$ cat src/rtl/step_counter_pkg.sv
// Shared types and defaults for the step counter: FSM state encoding,
// counter operation codes and a load clamp helper.
package step_counter_pkg;

  localparam int DEF_WIDTH   = 2;
  localparam int DEF_MODULUS = 4;

  typedef enum logic [1:0] {
    IDLE = 2'b00,
    RUN  = 2'b01,
    DONE = 2'b10
  } state_e;

  // Operation the control block requests from the count register each edge.
  typedef enum logic [1:0] {
    OP_HOLD = 2'b00,
    OP_CLR  = 2'b01,
    OP_INC  = 2'b10,
    OP_LOAD = 2'b11
  } cnt_op_e;

  function automatic logic [15:0] clamp16(input logic [15:0] val, input logic [15:0] lim);
    return (val > lim) ? lim : val;
  endfunction

endpackage

$ cat src/rtl/step_counter_ctrl.sv
// Control for the step counter: sclr/load/count priority, ONE_SHOT sweep FSM,
// registered done/busy. STEP_COUNTER_SATURATE_EN selects hold-at-max counting.
module step_counter_ctrl
  import step_counter_pkg::*;
#(
  parameter int ONE_SHOT = 0
) (
  input  logic    clk_i,
  input  logic    rst_ni,
  input  logic    sclr_i,
  input  logic    load_i,
  input  logic    en_i,
  input  logic    start_i,
  input  logic    at_max_i,
`ifdef STEP_COUNTER_SATURATE_EN
  input  logic    at_pre_i,
`endif
  output cnt_op_e op_o,
  output logic    done_o,
  output logic    busy_o,
  output state_e  state_o
);

  state_e state_q, state_d;
  logic   done_q, done_d;
  logic   busy_q, busy_d;
  logic   wrap_done;

  always_comb begin
    state_d   = state_q;
    op_o      = OP_HOLD;
    wrap_done = 1'b0;
    if (sclr_i) begin
      state_d = IDLE;
      op_o    = OP_CLR;
    end else if (load_i) begin
      // Load keeps the FSM where it is; DONE still lasts only one cycle.
      op_o = OP_LOAD;
      if (state_q == DONE) state_d = IDLE;
    end else if (ONE_SHOT == 0) begin
      state_d = IDLE;
      if (en_i) begin
`ifdef STEP_COUNTER_SATURATE_EN
        if (!at_max_i) begin
          op_o      = OP_INC;
          wrap_done = at_pre_i;
        end
`else
        if (at_max_i) begin
          op_o      = OP_CLR;
          wrap_done = 1'b1;
        end else begin
          op_o = OP_INC;
        end
`endif
      end
    end else begin
      case (state_q)
        IDLE: begin
          if (start_i) begin
            state_d = RUN;
            op_o    = OP_CLR;
          end
        end
        RUN: begin
          if (en_i) begin
            if (at_max_i) begin
              state_d = DONE;
              op_o    = OP_CLR;
            end else begin
              op_o = OP_INC;
            end
          end
        end
        DONE: begin
          if (start_i) begin
            state_d = RUN;
            op_o    = OP_CLR;
          end else begin
            state_d = IDLE;
          end
        end
        default: begin
          state_d = IDLE;
          op_o    = OP_CLR;
        end
      endcase
    end
    done_d = (ONE_SHOT != 0) ? (state_d == DONE) : wrap_done;
    busy_d = (ONE_SHOT != 0) && (state_d == RUN);
  end

  always_ff @(posedge clk_i or negedge rst_ni) begin
    if (!rst_ni) begin
      state_q <= IDLE;
      done_q  <= 1'b0;
      busy_q  <= 1'b0;
    end else begin
      state_q <= state_d;
      done_q  <= done_d;
      busy_q  <= busy_d;
    end
  end

  assign done_o  = done_q;
  assign busy_o  = busy_q;
  assign state_o = state_q;

endmodule

$ cat src/rtl/step_counter.sv
// Modulo step counter with sync clear/load, free-running or one-shot sweep.
// Define STEP_COUNTER_SATURATE_EN to hold at MODULUS-1 in free-running mode.
module step_counter
  import step_counter_pkg::*;
#(
  parameter int WIDTH    = DEF_WIDTH,
  parameter int MODULUS  = DEF_MODULUS,
  parameter int ONE_SHOT = 0
) (
  input  logic             clk,
  input  logic             aclr_n,
  input  logic             sclr,
  input  logic             en,
  input  logic             start,
  input  logic             load,
  input  logic [WIDTH-1:0] load_val,
  output logic [WIDTH-1:0] count_out,
  output logic             tc,
  output logic             done,
  output logic             busy,
  output logic [1:0]       dbg_state_o
);

  localparam logic [WIDTH-1:0] MAX_VAL = WIDTH'(MODULUS - 1);

  logic [WIDTH-1:0] count_q, count_d;
  logic [WIDTH-1:0] load_clamped;
  logic             at_max;
  cnt_op_e          op;
  state_e           ctrl_state;

  assign at_max       = (count_q == MAX_VAL);
  assign load_clamped = WIDTH'(clamp16(16'(load_val), 16'(MODULUS - 1)));

`ifdef STEP_COUNTER_SATURATE_EN
  localparam logic [WIDTH-1:0] PRE_VAL = WIDTH'(MODULUS - 2);
  logic at_pre;
  assign at_pre = (count_q == PRE_VAL);
`endif

  step_counter_ctrl #(
    .ONE_SHOT (ONE_SHOT)
  ) u_ctrl (
    .clk_i    (clk),
    .rst_ni   (aclr_n),
    .sclr_i   (sclr),
    .load_i   (load),
    .en_i     (en),
    .start_i  (start),
    .at_max_i (at_max),
`ifdef STEP_COUNTER_SATURATE_EN
    .at_pre_i (at_pre),
`endif
    .op_o     (op),
    .done_o   (done),
    .busy_o   (busy),
    .state_o  (ctrl_state)
  );

  always_comb begin
    count_d = count_q;
    case (op)
      OP_CLR:  count_d = '0;
      OP_INC:  count_d = count_q + WIDTH'(1);
      OP_LOAD: count_d = load_clamped;
      default: count_d = count_q;
    endcase
  end

  always_ff @(posedge clk or negedge aclr_n) begin
    if (!aclr_n) count_q <= '0;
    else         count_q <= count_d;
  end

  assign count_out   = count_q;
  assign tc          = at_max;
  assign dbg_state_o = ctrl_state;

endmodule

$ cat config.mk
export PLATFORM = ihp-sg13g2
export DESIGN_NAME = step_counter
export DESIGN_NICKNAME = d
export VERILOG_FILES = /design/src/rtl/step_counter_pkg.sv /design/src/rtl/step_counter_ctrl.sv /design/src/rtl/step_counter.sv
export SDC_FILE = /design/constraint.sdc
export NUM_CORES = 1
export LEC_CHECK = 0
export BUFFER_PORTS_ARGS = -buffer_cell sg13g2_buf_2
export CAP_MARGIN = 20
export CORE_AREA = 18 18 81 84
export DETAILED_ROUTE_END_ITERATION = 16
export DIE_AREA = 0 0 99 102
export HOLD_SLACK_MARGIN = 0.08
export PLACE_DENSITY = 0.3
export SYNTH_ARGS = -nofsm -noshare
export SYNTH_HDL_FRONTEND = slang
export SYNTH_SLANG_ARGS = --single-unit
$ cat constraint.sdc
create_clock -name clk -period 0.8 [get_ports clk]
set_input_delay 0.08 -clock clk [delete_from_list [all_inputs] [get_ports clk]]
set_output_delay 0.08 -clock clk [all_outputs]
set_load 0.05 [all_outputs]
-- Yosys cells after proc, flatten, opt, wreduce, memory -nomap -nowiden
Index checks and enable logic that the tools add are counted.
- add/sub/neg operators: 1
- equal/unequal tests: 6
- muxes and demuxes: 12
- reductions and logical operators: 1
- operators by type and width (cell ; count):
    $mux W2 ; 7
    $eq A2 B2 Y1 const B ; 4
    $pmux W2 S3 ; 1
    $mux W1 ; 4
    $ne A3 B2 Y1 const B ; 1
    $reduce_bool A3 Y1 ; 1
    $add A2 B1 Y2 const B ; 1
    $eq A2 B1 Y1 const B ; 1
- bits in registers: 5
- input port bits: 8
- output and inout port bits: 7
- word-level logic and storage cells: 23

-- Longest topological paths before layout
- word-level depth: 7
- gate-level depth with buffers: 3

-- By module
A second synthesis with hierarchy kept.
- cells, all modules: 24
- area total of the unflattened synthesis: 335.7 µm²
- by module, submodules not included (module ; times used ; cells each ; area an instance (µm²) ; sequential area each (µm²)):
    step_counter ; 1 ; 12 ; 196.0 ; 98.0
    step_counter_ctrl ; 1 ; 12 ; 139.7 ; 49.0

-- Least setup slack after synthesis
OpenSTA, ideal clock, no wires.
- path type: register to register
- start point: register count_q[0] (netlist: count_out[0])
- end point: register u_ctrl.done_q (netlist: u_ctrl.done_o)
- setup time: 0.119 ns
- data arrival time: 0.780 ns
- required time: 0.681 ns
- path slack: -0.099 ns
- stages on the path, launching flop included: 3
- path buffers: 0
- clock period less this slack: 0.899 ns
- path through: dfrbpq_1 > and2_1 > and3_1
- longest elaborated chain between the ends: 5
- RTL lines (element ; line ; RTL):
    start, declared ; step_counter.sv:26 ; logic [WIDTH-1:0] count_q, count_d;
    start signal, assigned ; step_counter.sv:72 ; else count_q <= count_d;
    $eq A2 B2 Y1 ; step_counter.sv:32 ; assign at_max = (count_q == MAX_VAL);
    named net tc ; step_counter.sv:18 ; output logic tc,
    $mux W1 ; step_counter_ctrl.sv:49 ; if (at_max_i) begin
    $mux W1 ; step_counter_ctrl.sv:42 ; if (en_i) begin
    $mux W1 ; step_counter_ctrl.sv:36 ; end else if (load_i) begin
    $mux W1 ; step_counter_ctrl.sv:33 ; if (sclr_i) begin
    named net u_ctrl.done_d ; step_counter_ctrl.sv:25 ; logic done_q, done_d;
    end signal, assigned ; step_counter_ctrl.sv:100 ; done_q <= done_d;
    end, declared ; step_counter_ctrl.sv:25 ;
The timed path passes the listed nets, and every way through them passes these cells.
A chain may end at the register's enable or synchronous reset.

-- Final worst setup path
- start point: register count_q[0] (netlist: count_out[0])
- end point: output port tc
- longest elaborated chain between the ends: 1
- RTL lines (element ; line):
    $eq A2 B2 Y1 ; step_counter.sv:32
    end, declared ; step_counter.sv:18
Every way passes these cells.

==> flow_metrics.py <==
metrics = {
    "status": {
        "status": "complete, no violations",
    },
    "routing": {
        "dr.pass1.iters": 2,
        "route.vias.total": 128,
        "drc_errors": 0,
        "dr.first_iter.drc_count": 12,
        "ant_nets": 0,
        "vias_per_cell": 4.000,
        "drt_wl_total_um": 805,
        "wire_per_inst_um": 25.16,
    },
    "global_routing": {
        "grt_overflow_total": 0,
        "grt_max_degree": 6,
        "grt_pass1_wl_um": 1130,
        "track_usage_pct": 1.262,
        "antenna_found_initial": 0,
        "grt_pass1_vias": 164,
    },
    "setup_path": {
        "crit_family": "flip-flops",
        "cp.required_ns": 0.72,
        "slowest_stage": "dfrbpq_2",
        "worstPathCellList": "and2_2 -> buf_2",
        "path_depth": 2,
        "worstPathArrival_ns": 0.60,
        "endpoint_kind": "output port",
        "path_max_fanout": 5,
        "crit_type": "reg -> out",
        "rr_worst_depth": 3,
        "critical-path-max-stage-delay_ns": 0.21,
        "path_buf_inv": 1,
        "cp-start-kind": "flip-flop",
    },
    "logic_synthesis": {
        "yosysSeqAreaShare_pct": 47.93,
        "synth_top_area_share_pct": 47.93,
        "ys_types": 14,
        "synthTopCellsByArea": "dfrbpq_1, buf_1, nor3_2",
        "syn_area_um2": 306.6,
        "synthCells": 19,
        "ys_ff_latch": 3,
        "synth_top_area_cell": "dfrbpq_1",
        "syn_area_per_cell_um2": 16.14,
        "synthTopCellsByCount": "buf_1, dfrbpq_1, nor2_1",
        "ys_warn_count": 1,
        "synth_flop_cell": "dfrbpq_1",
    },
    "power": {
        "p_per_area_nw_per_um2": 972.8,
        "ir_worst_vdd_v": 0.003198,
        "power_leakage_nw": 221.6,
    },
    "clock_network": {
        "htreeDepth": 1,
        "cts_setup_buffers": 0,
        "cts_tree": "done",
        "cts_resized": 0,
        "clkLatencyLatePin_ns": 0.13,
        "numClockSinks": 3,
        "cts_made_buffers": 3,
        "hold_buffers": 0,
        "ctsLongestPathBuffers": 2,
        "path_clk_slew_ns": 0.03,
        "cts_root_buffer": "buf_2",
    },
    "timing": {
        "drv_fanout": 0,
        "fmax_ghz": 1.477,
        "finalCriticalPeriod_ns": 0.6772,
        "grt_setup_unrepaired": "false",
        "finalSetupTns_ns": 0,
        "setup_viol_count_final": 0,
        "fin_crit_sh_pct": 84.65,
        "maxSlewHeadroom_pct": 95.40,
        "final_max_slew_viol_count": 0,
        "max_slew.worst_pin.slew_ns": 0.1153,
        "hold_viol": 0,
        "skew_ns": 0.00001979,
    },
    "final_layout": {
        "fin_util_pct": 10.68,
        "final_nets": 41,
        "syn_to_final_growth_pct": 39.64,
        "drive_above_1_share_pct": 56.25,
        "num_antenna_cells": 0,
    },
    "job": {
        "drv_cap": 0,
    },
    "floorplan": {
        "top_level_ports": 15,
        "dieArea_um2": 10100,
        "dieHeight_um": 102,
        "rows": 17,
        "start_util_pct": 7.647,
        "die_x_um": 99,
        "tap_cells": 0,
        "core_area_um2": 4010,
    },
    "min_path": {
        "holdPathStages": 2,
        "hp-class": "in -> reg",
    },
    "placement": {
        "gp_congestion": 0.4773,
        "portBuffers": 10,
        "hpwl_um": 716.2,
    },
}
power breakdown:
| group | switching, mW | total [mW] | internal [mW] |
|---|---|---|---|
| Clock | 0.0472 | 0.124 | 0.0767 |
| Sequential | 0.00542 | 0.220 | 0.215 |
| Combinational | 0.0480 | 0.0722 | 0.0242 |
state kept, by name (all words and copies together) (netlist names):
register       count
u_ctrl.done_o      1
count_out          2
stage by stage:
stage,setup slack (ns),power [mW],cells,hold WS (ns),instance area (µm²)
floorplan,0.06848,0.2715,21,0.1358,326.6
global placement,0.2081,0.2961,28,0.2297,395.5
detailed placement,0.2172,0.2956,28,0.2255,395.5
CTS,0.1054,0.4220,32,0.08171,428.2
global route,0.07520,0.4379,32,0.08508,428.2
finish,0.1228,0.4166,32,0.08337,428.2
placed cells by master (no fill, tap or decap):
| cell type | synthesis | final |
|---|---|---|
| nor2b_1 | 1 | 1 |
| nor2_1 | 2 | 2 |
| and3_1 | 1 | 1 |
| dfrbpq_2 | 0 | 2 |
| o21ai_1 | 1 | 1 |
| buf_2 | 0 | 13 |
| a21o_1 | 1 | 1 |
| nor3_2 | 1 | 1 |
| and2_2 | 0 | 1 |
| nand3_1 | 1 | 1 |
| dfrbpq_1 | 3 | 1 |
| nand2b_1 | 1 | 1 |
| tielo | 1 | 3 |
| inv_1 | 0 | 1 |
| a21oi_2 | 1 | 1 |
| xor2_1 | 1 | 1 |
path summary, 6_finish.rpt:
kind                                                 end                startpoint  slack, ns
worst max register to register  count_out[1]$_DFFE_PN0P_  count_out[0]$_DFFE_PN0P_       0.22
max in group asynchronous       count_out[0]$_DFFE_PN0P_                    aclr_n       0.65
worst min-delay path            count_out[0]$_DFFE_PN0P_                      sclr       0.08
min in group asynchronous       count_out[1]$_DFFE_PN0P_                    aclr_n       0.13
worst min register to register   u_ctrl.done_o$_DFF_PN0_  count_out[1]$_DFFE_PN0P_       0.38
worst max-delay path                                  tc  count_out[0]$_DFFE_PN0P_       0.12
cell type report:
type,count,area [µm²]
fill,316,3582
clock buffer,3,27.22
multi-input combinational,12,132.5
timing repair buffer,10,90.72
clock inverter,1,5.443
tie,3,21.77
sequential,3,150.6
cells by family (layout without fill, tap and decap cells):
family	after synthesis	count (layout)	synth area share (%)
other	1	3	2.367
buffers and inverters	3	14	7.101
xor gates and xnor gates	1	1	4.734
and+or+nand+nor	8	8	26.04
AOI/OAI and AO/OA	3	3	11.83
DFF	3	3	47.93
worst reg2reg max path: cells and delay by family (launching register included):
| kind | cells | stage delay [ns] |
|---|---|---|
| AO/OA/AOI/OAI | 2 | 0.18 |
| AND/OR/NAND/NOR | 1 | 0.08 |
| flip-flops | 1 | 0.21 |
metal layers:
layer | part of all wire, % | track usage, % | up-vias | wire (µm)
Metal2 | 47 | 2.868 | 43 | 382
Metal5 | 0 | 0 | - | 0
Metal1 | - | - | 85 | -
Metal4 | 0 | 0 | 0 | 0
Metal3 | 53 | 2.230 | 0 | 423
(Power assumes the default switching activity.)
